File: src/rtl/serial_word_feeder_if.sv
// Word-in / bit-out handshake bundle for serial_word_feeder.
// master drives words and shift pacing; slave is the feeder.
interface serial_word_feeder_if #(
   parameter int WIDTH = 8
);
   logic [WIDTH-1:0] word_in;
   logic             word_valid;
   logic             word_ready;
   logic             shift_en;
   logic             serial_out;
   logic             serial_valid;
   logic             word_start;
   logic             busy;

   modport master (
      output word_in, word_valid, shift_en,
      input  word_ready, serial_out, serial_valid,
      input  word_start, busy
   );

   modport slave (
      input  word_in, word_valid, shift_en,
      output word_ready, serial_out, serial_valid,
      output word_start, busy
   );
endinterface

File: src/rtl/serial_word_feeder.sv
// Parallel word to bit-serial feeder with a one-entry hold buffer.
// Optional even-parity trailer bit: define SERIAL_FEEDER_PARITY_EN.
module serial_word_feeder #(
   parameter int WIDTH     = 8,
   parameter int LSB_FIRST = 0
) (
   input logic           clk,
   input logic           reset,
   serial_word_feeder_if.slave bus
);

   localparam int CW = (WIDTH > 1) ? $clog2(WIDTH) : 1;
   localparam logic [CW-1:0] LAST = CW'(WIDTH - 1);

`ifdef SERIAL_FEEDER_PARITY_EN
   typedef enum logic [1:0] {
      IDLE   = 2'd0,
      SHIFT  = 2'd1,
      PARITY = 2'd2
   } state_t;
`else
   typedef enum logic [1:0] {
      IDLE  = 2'd0,
      SHIFT = 2'd1
   } state_t;
`endif

   state_t           state;
   logic [WIDTH-1:0] shreg;
   logic [WIDTH-1:0] hold;
   logic             hold_valid;
   logic [CW-1:0]    cnt;
   logic [CW-1:0]    idx;
   logic             last;
   logic             xfer;
   logic             done;

   assign bus.word_ready = !hold_valid && !reset;
   assign xfer = bus.word_valid && bus.word_ready;
   assign last = (cnt == LAST);
   assign idx  = (LSB_FIRST != 0) ? cnt : (LAST - cnt);

   // done: the final bit of the current word is consumed at this edge
`ifdef SERIAL_FEEDER_PARITY_EN
   assign done = bus.shift_en && (state == PARITY);
`else
   assign done = bus.shift_en && (state == SHIFT) && last;
`endif

   // FSM: load, shift, hold capture and back-to-back reload
   always_ff @(posedge clk or posedge reset) begin
      if (reset) begin
         state      <= IDLE;
         shreg      <= '0;
         hold       <= '0;
         hold_valid <= 1'b0;
         cnt        <= '0;
      end else begin
         if (xfer && (state != IDLE) && !done) begin
            hold       <= bus.word_in;
            hold_valid <= 1'b1;
         end
         if (state == IDLE) begin
            if (xfer) begin
               shreg <= bus.word_in;
               cnt   <= '0;
               state <= SHIFT;
            end
         end else if (done) begin
            cnt <= '0;
            if (hold_valid) begin
               shreg      <= hold;
               hold_valid <= 1'b0;
               state      <= SHIFT;
            end else if (xfer) begin
               shreg <= bus.word_in;
               state <= SHIFT;
            end else begin
               state <= IDLE;
            end
         end else if (bus.shift_en && (state == SHIFT)) begin
`ifdef SERIAL_FEEDER_PARITY_EN
            if (last) state <= PARITY;
            else      cnt   <= cnt + CW'(1);
`else
            cnt <= cnt + CW'(1);
`endif
         end
      end
   end

   // Output decode from registered state only
   always_comb begin
      bus.serial_out = 1'b0;
      if (state == SHIFT) bus.serial_out = shreg[idx];
`ifdef SERIAL_FEEDER_PARITY_EN
      if (state == PARITY) bus.serial_out = ^shreg;
`endif
   end

   assign bus.serial_valid = (state != IDLE);
   assign bus.word_start   = (state == SHIFT) && (cnt == '0);
   assign bus.busy         = (state != IDLE) || hold_valid;

endmodule

File: src/flat_wrapper.sv
// flat-port wrapper written by rule: the top's interface ports become plain ports
module serial_word_feeder_flat 
#(
   parameter int WIDTH     = 8,
   parameter int LSB_FIRST = 0
)
  (clk, reset, bus_word_in, bus_word_valid, bus_shift_en, bus_word_ready, bus_serial_out, bus_serial_valid, bus_word_start, bus_busy);
  serial_word_feeder_if #(.WIDTH(WIDTH)) bus_i ();
  input logic clk;
  input logic reset;
  input wire logic [$bits(bus_i.word_in)-1:0] bus_word_in;
  input wire logic [$bits(bus_i.word_valid)-1:0] bus_word_valid;
  input wire logic [$bits(bus_i.shift_en)-1:0] bus_shift_en;
  output wire logic [$bits(bus_i.word_ready)-1:0] bus_word_ready;
  output wire logic [$bits(bus_i.serial_out)-1:0] bus_serial_out;
  output wire logic [$bits(bus_i.serial_valid)-1:0] bus_serial_valid;
  output wire logic [$bits(bus_i.word_start)-1:0] bus_word_start;
  output wire logic [$bits(bus_i.busy)-1:0] bus_busy;
  assign bus_i.word_in = bus_word_in;
  assign bus_i.word_valid = bus_word_valid;
  assign bus_i.shift_en = bus_shift_en;
  assign bus_word_ready = bus_i.word_ready;
  assign bus_serial_out = bus_i.serial_out;
  assign bus_serial_valid = bus_i.serial_valid;
  assign bus_word_start = bus_i.word_start;
  assign bus_busy = bus_i.busy;
  serial_word_feeder #(.WIDTH(WIDTH), .LSB_FIRST(LSB_FIRST)) u_core (.clk(clk), .reset(reset), .bus(bus_i));
endmodule
File: config.mk
export PLATFORM = ihp-sg13g2
export DESIGN_NAME = serial_word_feeder_flat
export DESIGN_NICKNAME = d
export VERILOG_FILES = /design/src/rtl/serial_word_feeder_if.sv /design/src/rtl/serial_word_feeder.sv /design/src/flat_wrapper.sv
export SDC_FILE = /design/constraint.sdc
export NUM_CORES = 1
export LEC_CHECK = 0
export ABC_AREA = 1
export BUFFER_PORTS_ARGS = -buffer_cell sg13g2_buf_2
export CAP_MARGIN = 20
export CORE_MARGIN = 20
export CORE_UTILIZATION = 40
export CTS_CLUSTER_DIAMETER = 150
export CTS_CLUSTER_SIZE = 5
export DETAILED_ROUTE_END_ITERATION = 10
export GPL_TIMING_DRIVEN = 1
export SLEW_MARGIN = 10
export SYNTH_ARGS = -nofsm -noshare
export SYNTH_HDL_FRONTEND = slang
export SYNTH_SLANG_ARGS = --single-unit
File: constraint.sdc
create_clock -name clk -period 0.83 [get_ports clk]
set_clock_uncertainty 0.1 [all_clocks]
set_input_delay 0.0415 -clock clk [delete_from_list [all_inputs] [get_ports clk]]
set_output_delay 0.0415 -clock clk [all_outputs]
set_load 0.05 [all_outputs]
# Yosys cells after proc, flatten, opt, wreduce, memory -nomap -nowiden

Index checks and enable logic that the tools add are counted.

Bits of input ports: 12
Register bits: 22
Logic and storage cells: 49
Output and inout bits: 5

Add/sub/neg operators: 2
Muxes and demuxes: 20
Reduce and logical (&&, ||, !) cells: 18
Eq/ne operators: 3
Order comparisons: 1

Operators by type and width:

| cell                  | number |
|---|---|
| $mux W8               | 4 |
| $mux W3               | 4 |
| $mux W2               | 4 |
| $logic_and A1 B1 Y1   | 7 |
| $mux W1               | 7 |
| $lt A3 B4 Y1 const B  | 1 |
| $reduce_and A2 Y1     | 2 |
| $reduce_bool A2 Y1    | 2 |
| $add A3 B1 Y3 const B | 1 |
| $bmux W1 S3           | 1 |
| $eq A3 B3 Y1 const B  | 1 |
| $logic_not A1 Y1      | 3 |
| $logic_not A3 Y1      | 1 |
| $reduce_bool A3 Y1    | 1 |
| $sub A3 B3 Y3 const A | 1 |
| $eq A2 B1 Y1 const B  | 1 |
| $logic_not A2 Y1      | 1 |
| $ne A2 B1 Y1 const B  | 1 |
| $logic_or A1 B1 Y1    | 1 |

# Depth between registers and ports, before layout

Gate-level depths: netlist (run 1).

Word-level depth: 9
Mapped depth: 8

# Least setup slack after synthesis (run 1)

No wires, ideal clock.

Path kind: flip-flop to output port
Start point: register u_core.state[0]
End point: output bus_word_start
Data required time: 688 ps
Arrival: 1161 ps
Stages on the path, launching flop included: 3
Slack: -472 ps
Cell sequence: dfrbpq_1 inv_1 nor4_1

Longest elaborated chain between the ends: 2

Ends and longest elaborated chain:

| item                   | line                      | text |
|---|---|---|
| from (decl)            | serial_word_feeder.sv:28  | `state_t state;` |
| from (signal assigned) | serial_word_feeder.sv:53  | `state <= IDLE;` |
| from (signal assigned) | serial_word_feeder.sv:67  | `state <= SHIFT;` |
| from (signal assigned) | serial_word_feeder.sv:74  | `state <= SHIFT;` |
| $eq A2 B1 Y1           | serial_word_feeder.sv:102 | `assign bus.word_start = (state == SHIFT) && (cnt == '0);` |
| $logic_and A1 B1 Y1    | serial_word_feeder.sv:102 |  |
| to (decl)              | flat_wrapper.sv:17        | `output wire logic [$bits(bus_i.word_start)-1:0] bus_word_start;` |

No other way between the ends.

# Worst setup path after layout (run 1)

Start point: register u_core.cnt[2]
End point: register u_core.shreg[5]

Longest elaborated chain between the ends: 3

Ends and longest elaborated chain:

| item                         | line                     | text |
|---|---|---|
| from (decl)                  | serial_word_feeder.sv:32 | `logic [CW-1:0] cnt;` |
| from (signal assigned)       | serial_word_feeder.sv:86 | `cnt <= cnt + CW'(1);` |
| $eq A3 B3 Y1                 | serial_word_feeder.sv:40 | `assign last = (cnt == LAST);` |
| $logic_and A1 B1 Y1          | serial_word_feeder.sv:47 | `assign done = bus.shift_en && (state == SHIFT) && last;` |
| $reduce_bool A2 Y1 (no line) | -                        |  |
| to (signal assigned)         | serial_word_feeder.sv:65 | `shreg <= bus.word_in;` |
| to (signal assigned)         | serial_word_feeder.sv:72 | `shreg <= hold;` |
| to (signal assigned)         | serial_word_feeder.sv:76 | `shreg <= bus.word_in;` |
| to (decl)                    | serial_word_feeder.sv:29 | `logic [WIDTH-1:0] shreg;` |

No other way between the ends.
A chain may end at the register's enable or synchronous reset.

==> results of run 1 <==
power groups by stage:
stage                     clock network [mW]  logic (mW)  registers [mW]
final                                  0.458        2.86            2.25
after CTS                              0.470        2.67            2.26
after floorplan                            0        1.25            2.25
after detailed placement                   0        2.04            2.21
after global routing                   0.509        3.13            2.28
after global placement                     0        1.98            2.21
per-layer routing:
metal   up-vias  GRT usage [%]  part of all wire [%]
Metal1      650              -                     -
Metal2      495           14.2                    62
Metal3        6           6.75                    38
Metal4        0              0                  0.48
Metal5        -              0                     0
state kept, by name (all words and copies together), names as in the netlist:
register           count
u_core.hold            8
u_core.hold_valid      1
u_core.shreg           8
u_core.cnt             3
u_core.state           1
Yosys cell counts:
cell type / instances / area [sq um]
nand2_1: 56 / 406
dfrbpq_1: 21 / 1030
inv_1: 21 / 114
o21ai_1: 13 / 118
nand3_1: 10 / 90.7
nand4_1: 8 / 87.1
nor2_1: 7 / 50.8
nand2_2: 5 / 54.4
a21oi_1: 3 / 27.2
buf_2: 3 / 27.2
buf_1: 2 / 14.5
nand2b_1: 2 / 18.1
buf_8: 1 / 23.6
nor2b_2: 1 / 12.7
nor3_1: 1 / 9.07
nor3_2: 1 / 16.3
nor4_1: 1 / 10.9
per-stage QoR:
step                      util, %  setup TNS, ns  cells  hold slack (ns)
after floorplan                 -          -1.97    156           0.0502
after global placement       52.6         -0.916    200            0.130
after detailed placement     52.6          -1.55    200            0.136
after CTS                    63.9          -1.81    223           0.0677
after global routing         65.5          -4.87    224           0.0955
final                        65.5          -3.24    224           0.0706
worst register-to-register path: cells and delay by family (launching register included):
family	cells	stage delay [ns]
flip-flops	1	0.20
AND/OR/NAND/NOR	6	0.43
buffers and inverters	2	0.17
path summary, 6_finish.rpt:
check	to	cells after the start
min reg2reg	u_core.shreg[7]	2
max	u_core.shreg[5]	8
max in group asynchronous	u_core.hold[0]	4
min	u_core.cnt[0]	5
max reg2reg	u_core.shreg[5]	8
min in group asynchronous	u_core.hold_valid	3
kinds of logic (layout without fill, tap and decap cells):
kind of cell,Yosys count,in the layout,synth area share (%)
and+or+nand+nor,92,92,35.9
buffers and inverters,27,95,8.51
DFF,21,21,48.8
AOI/OAI and AO/OA,16,16,6.88
timing repair:
item / in CTS / in global routing
hold buffers: 8 / 0
resized for setup: 53 / 15
setup buffers: 8 / 3
pin swaps: 16 / 9
endpoints found under the setup margin: 25 / 26
endpoints found under the hold margin: 8 / 0
layout make-up:
| type | count | share of cell area, % |
|---|---|---|
| Sequential cell | 21 | 32.3 |
| Multi-Input combinational cell | 108 | 32.2 |
| Timing Repair Buffer | 66 | 28.3 |
| Inverter | 21 | 4.41 |
| Clock buffer | 5 | 2.26 |
| Clock inverter | 3 | 0.509 |
cells in the final DEF, fill, tap and decap left out:
master	instances
a21oi_1	2
a21oi_2	1
buf_1	20
buf_16	1
buf_2	19
buf_4	6
buf_8	17
dfrbpq_1	17
dfrbpq_2	4
dlygate4sd3_1	8
inv_1	21
inv_2	1
inv_8	2
nand2_1	27
nand2_2	34
nand2b_1	2
nand3_1	10
nand4_1	8
nor2_1	6
nor2_2	1
nor2b_2	1
nor3_2	2
nor4_2	1
o21ai_1	13
==> metrics.md, run 1 <==
| Metric | Value |
|---|---|
| Worst-Skew Late Latency | `0.19 ns` |
| Largest net degree at the start of global routing | `9` |
| FILL cells | `261` |
| Design area | `0.00321 sq mm` |
| Slew HR | `a little over nine tenths` |
| DRT antenna net count | `0` |
| HP Start | `bus_shift_en` |
| Grt total ovfl | `0` |
| Sw power | `1.82 mW` |
| Sw frac | `between 30% and 40%` |
| Area of the multi-input gates | `0.00103 sq mm` |
| Req. time, crit path | `0.81 ns` |
| Well Taps | `0` |
| Initial core utilization | `between 40% and 50%` |
| Slew Limit Fails | `0` |
| Area growth from synthesis to layout | `52.1%` |
| DRC | `0` |
| Ports | `17` |
| Syn Inst Count | `between 150 and 200` |
| Avg Inst Size Synth | `13.5 sq um` |
| Metal3 wire length | `1560 um` |
| I/O Buffers | `16` |
| RSZ-0062 raised after global routing | `true` |
| Failing checks | `setup timing` |
| Power per cell area | `1740 mW/mm^2` |
| Htree depth | `2` |
| Metal2 WL | `2580 um` |
| WP buf/inv | `2` |
| Post-synthesis sequential area ratio | `48.8%` |
| Final GP Congestion | `0.495` |
| Share of post-route cells with drive strength above 1 | `40.2%` |
| Reg power frac | `40.4%` |
| Max-fanout violation count | `0` |
| CTS tree | `built` |
| Die width | `113 um` |
| Library cells used by synthesis | `17` |
| Fmax | `985 MHz` |
| Inserted Diodes | `0` |
| HPWL Detailed | `3020 um` |
| Worst path max stage delay | `0.20 ns` |
| Most frequent cell on the critical path | `nand2_2` |
| R2r setup slk | `-0.18 ns` |
| Placed instance area | `0.00257 sq mm` |
| Initial DRC Count | `60` |
| Clock root buffer | `buf_4` |
| Via count of the first global-routing pass | `1156` |
| Routed vias/inst | `5.14` |
| Number of setup violations in the final report | `23` |
| Routed vias | `about 1200` |
| CP Launch Point | `u_core.cnt[2]` |
| Combinational Power Share | `between 50% and 60%` |
| Cell family with most CP delay | `simple AND/OR/NAND/NOR gates` |
| Worst-Margin Slew | `0.149 ns` |
| Worst path setup slack after routing | `-0.185 ns` |
| Final min period | `about 1 ns` |
| Clock power share | `roughly 8.2%` |
| CP cell instances | `buf_1 > nor2b_2 > nand2_2 > nand2_2 > nand2_2 > buf_8 > nand2_1 > nand2_1` |
| Clock buffer depth | `2` |
| Mapped Area | `~0.0021 sq mm` |
| Post-detailed-routing wire length | `~4200 um` |
| Internal power | `3.76 mW` |
| Worst path slowest cell | `dfrbpq_2` |
| Worst-path clk slew | `0.04 ns` |
| Final hold violation count | `0` |
| CP endpoint kind | `flop` |
| # Max-Cap Violations | `0` |
| Core footprint | `0.00490 sq mm` |
| Status | `finished with violations` |
| Place WS | `-0.110 ns` |
| Register area | `0.00104 sq mm` |
| Leak | `133 nW` |
| Initial antenna violation count | `0` |
| Clock buffer count from CTS | `5` |
| #FFs+latches synth | `21` |
| Crit path launch type | `flop` |
| Reg2reg start | `u_core.cnt[2]` |
| Yosys warns | `1` |
| Critical path peak fanout | `8` |
| Die Area | `0.0127 sq mm` |
| Total Routing Usage GR | `5.00%` |
| First-pass DRT Iterations | `4` |
| Die span in y | `around 110 um` |
| Metal4 Wirelength | `20 um` |
| Crit path DAT | `0.99 ns` |
| Hold/Removal Path Class | `input pin to flop` |
| Total design power | `5.57 mW` |
| Final nets | `235` |
| Mapped Nets | `168` |
| DR WL/cell | `18.6 um` |
| Worst vdd ir | `22.1 mV` |
| FP Rows | `18` |
| Clk sinks | `21` |
| First-pass GRT wire length | `slightly below 7000 um` |
| Final Cycle Share | `122%` |
| Worst setup path category | `flop to flop` |
(Power assumes the default switching activity.)
==> run 2, diff against run 1 <==
Clock period 0.83 ns to 1.1 ns, I/O delays scaled along.
==> run 2 against run 1 <==
  * Total power fell by 38%
  * Combinational power fell by 51%
  * The flow now finishes without violations
  * Highest routed layer unchanged
  * Critical path depth fell by 2
  * First-iteration DRC count fell by 10%
  * Via count fell by 5.8%
  * Routed wire length fell by 11%
==> metrics.md, run 2 (same netlist as run 1, synthesis figures left out) <==
| Metric | Value |
|---|---|
| Status | `completed (was finished with violations)` |
| Total Routing Usage GR | `4.53% (was 5.00%)` |
| Commonest non-fill, non-tap cell in the layout | `nand2_1 (was nand2_2)` |
| Worst path slowest cell | `dfrbpq_2 (unchanged)` |
| Max-fanout violation count | `0 (unchanged)` |
| Sw frac | `33.6% (was 32.6%)` |
| Number of setup violations in the final report | `0 (was 23)` |
| Final setup TNS | `0 ns (was -3.24 ns)` |
| Post-detailed-routing wire length | `3690 um (was 4160 um)` |
| First-pass GRT wire length | `6270 um (was 6830 um)` |
| Die width | `113 um (unchanged)` |
| Ports | `17 (unchanged)` |
| I/O Buffers | `16 (unchanged)` |
| Initial antenna violation count | `0 (unchanged)` |
| Core footprint | `0.00490 sq mm (unchanged)` |
| Worst vdd ir | `13.7 mV (was 22.1 mV)` |
| Final min period | `1.04 ns` |
| R2R depth | `8 (unchanged)` |
| Clock buffer depth | `2 (unchanged)` |
| Routed vias | `1084 (was 1151)` |
| Initial core utilization | `43.1% (unchanged)` |
| Clock power share | `10.2% (was 8.2%)` |
| Inserted Diodes | `0 (unchanged)` |
| Final hold violation count | `0 (unchanged)` |
| WP buf/inv | `2 (unchanged)` |
| CTS tree | `built (unchanged)` |
| RSZ-0062 raised after global routing | `true (unchanged)` |
| HPWL Detailed | `2850 um (was 3020 um)` |
| FP Rows | `18 (unchanged)` |
| Metal4 Wirelength | `32 um (was 20 um)` |
| Internal power | `2.28 mW (was 3.76 mW)` |
| Sw power | `1.15 mW (was 1.82 mW)` |
| DR WL/cell | `18.5 um (was 18.6 um)` |
| Fmax | `962 MHz` |
| Design area | `0.00261 sq mm (was 0.00321 sq mm)` |
| CP cell instances | `buf_1 > o21ai_1 > o21ai_1 > nand2_1 > nand2_2 > buf_8 (was buf_1 > nor2b_2 > nand2_2 > nand2_2 > nand2_2 > buf_8 > nand2_1 > nand2_1)` |
| Slew HR | `90.1% (was 94.1%)` |
| Final GP Congestion | `0.488 (was 0.495)` |
| Htree depth | `2 (unchanged)` |
| Metal4 usage | `0% (unchanged)` |
| Worst-Skew Late Latency | `0.19 ns (about the same)` |
| Total design power | `3.43 mW (was 5.57 mW)` |
| DRC | `0 (unchanged)` |
| Non-Filler Instances | `200 (was 224)` |
| Power per cell area | `1310 mW/mm^2 (was 1740 mW/mm^2)` |
| WP depth | `6 (was 8)` |
| First-pass DRT Iterations | `4 (unchanged)` |
| GR peak layer | `Metal2 (unchanged)` |
| Reg power frac | `49.3% (was 40.4%)` |
| Well Taps | `0 (unchanged)` |
| Clock buffer count from CTS | `5 (unchanged)` |
| Worst setup path category | `flop to output port (was flop to flop)` |
| Hold/Removal Path Class | `input pin to flop (unchanged)` |
| Worst-Margin Slew | `0.247 ns (was 0.149 ns)` |
| Final Cycle Share | `between 90% and 100%` |
| Combinational Power Share | `40.5% (was 51.4%)` |
| Worst-path clk slew | `0.05 ns (was 0.04 ns)` |
| Routed vias/inst | `5.42 (was 5.14)` |
| Largest net degree at the start of global routing | `9 (unchanged)` |
| Metal2 WL | `2030 um (was 2580 um)` |
| Req. time, crit path | `0.94 ns (was 0.81 ns)` |
| Share of post-route cells with drive strength above 1 | `20.5% (was 40.2%)` |
| Leak | `157 nW (was 133 nW)` |
| Worst path max stage delay | `0.23 ns (was 0.20 ns)` |
| Clk sinks | `21 (unchanged)` |
| Area growth from synthesis to layout | `23.9% (was 52.1%)` |
| Grt total ovfl | `0 (unchanged)` |
| Initial DRC Count | `54 (was 60)` |
| Most frequent cells in the layout | `nand2_1, inv_1, buf_2 (was nand2_2, nand2_1, inv_1)` |
| Most frequent cell on the critical path | `o21ai_1 (was nand2_2)` |
| Metal2 usage | `11.6% (was 14.2%)` |
| Post-layout util | `53.4% (was 65.5%)` |
| Crit path DAT | `0.88 ns (was 0.99 ns)` |
| Critical path peak fanout | `7 (was 8)` |
| Placed instance area | `0.00232 sq mm (was 0.00257 sq mm)` |
| Crit path launch type | `flop (unchanged)` |
| Die span in y | `113 um (unchanged)` |
| Metal3 wire length | `1630 um (was 1560 um)` |
| # Max-Cap Violations | `0 (unchanged)` |
| Clock root buffer | `buf_4 (unchanged)` |
| Final nets | `211 (was 235)` |
| Hold depth | `4 (was 5)` |
| Slew Limit Fails | `0 (unchanged)` |
| Via count of the first global-routing pass | `1113 (was 1156)` |
| FILL cells | `283 (was 261)` |
| Top flop regs | `u_core.hold (8), u_core.shreg (8), u_core.cnt (3) (unchanged)` |
| Placed cells | `180 (was 200)` |
| DRT antenna net count | `0 (unchanged)` |
| Metal3 Use GR | `7.13% (was 6.75%)` |
| Cell family with most CP delay | `flip-flops (was simple AND/OR/NAND/NOR gates)` |
| CP endpoint kind | `output port (was flop)` |
| Die Area | `0.0127 sq mm (unchanged)` |
## run 2: cell count changes in the layout (fill, tap and decap cells not counted), sizes merged
cell	before	now
buf	63	39
## run 2: power groups by stage
stage / Clock [mW] / Combinational, mW / Sequential (mW)
after global routing: 0.398 / 1.56 / 1.72
final: 0.350 / 1.39 / 1.69
after global placement: 0 / 1.20 / 1.67
after detailed placement: 0 / 1.23 / 1.69
after CTS: 0.363 / 1.25 / 1.70
after floorplan: 0 / 0.906 / 1.69
## run 2: stage by stage
step | hold WS (ns) | setup slack [ns]
after floorplan | 0.0637 | 0.109
after global placement | 0.140 | 0.0988
after detailed placement | 0.144 | 0.0525
after CTS | 0.0263 | 0.00546
after global routing | 0.0410 | -0.0105
final | 0.0301 | 0.0608
## run 2: layer usage
metal   part of all wire, %  vias to the layer above
Metal2                   55                      480
Metal4                 0.87                        0
Metal1                    -                      598
Metal3                   44                        6
Metal5                    0                        -
## run 2: area by class of cell
cell class                      instances  area, sq um  area share (%)
Sequential cell                        21         1030            39.5
Clock buffer                            5         72.6            2.78
Timing Repair Buffer                   42          461            17.6
Inverter                               21          116            4.44
Clock inverter                          3         16.3           0.625
Multi-Input combinational cell        108          916            35.0
## run 2: path summary, 6_finish.rpt
kind	startpoint	endpoint	slack (ns)
worst max-delay path	u_core.cnt[2]	bus_serial_out	0.06
worst max register to register	u_core.cnt[2]	u_core.shreg[1]	0.07
worst min register to register	u_core.hold[4]	u_core.hold[4]	0.19
worst min-delay path	reset	u_core.hold_valid	0.03
min in group asynchronous	reset	u_core.cnt[2]	0.14
max in group asynchronous	reset	u_core.hold[0]	0.44
## run 2: worst register-to-register path: cells and delay by family, from the launching register on
kind	cells	stage delay, ns
and+or+nand+nor	6	0.39
DFF	1	0.23
buffers and inverters	2	0.18
## run 2: timing repair
action | CTS | global route
resized for setup | 3 | 10
setup buffers | 0 | 5
setup endpoints to repair | 1 | 10
endpoints found under the hold margin | 8 | 0
hold buffers | 8 | 0
pin swaps | 0 | 3
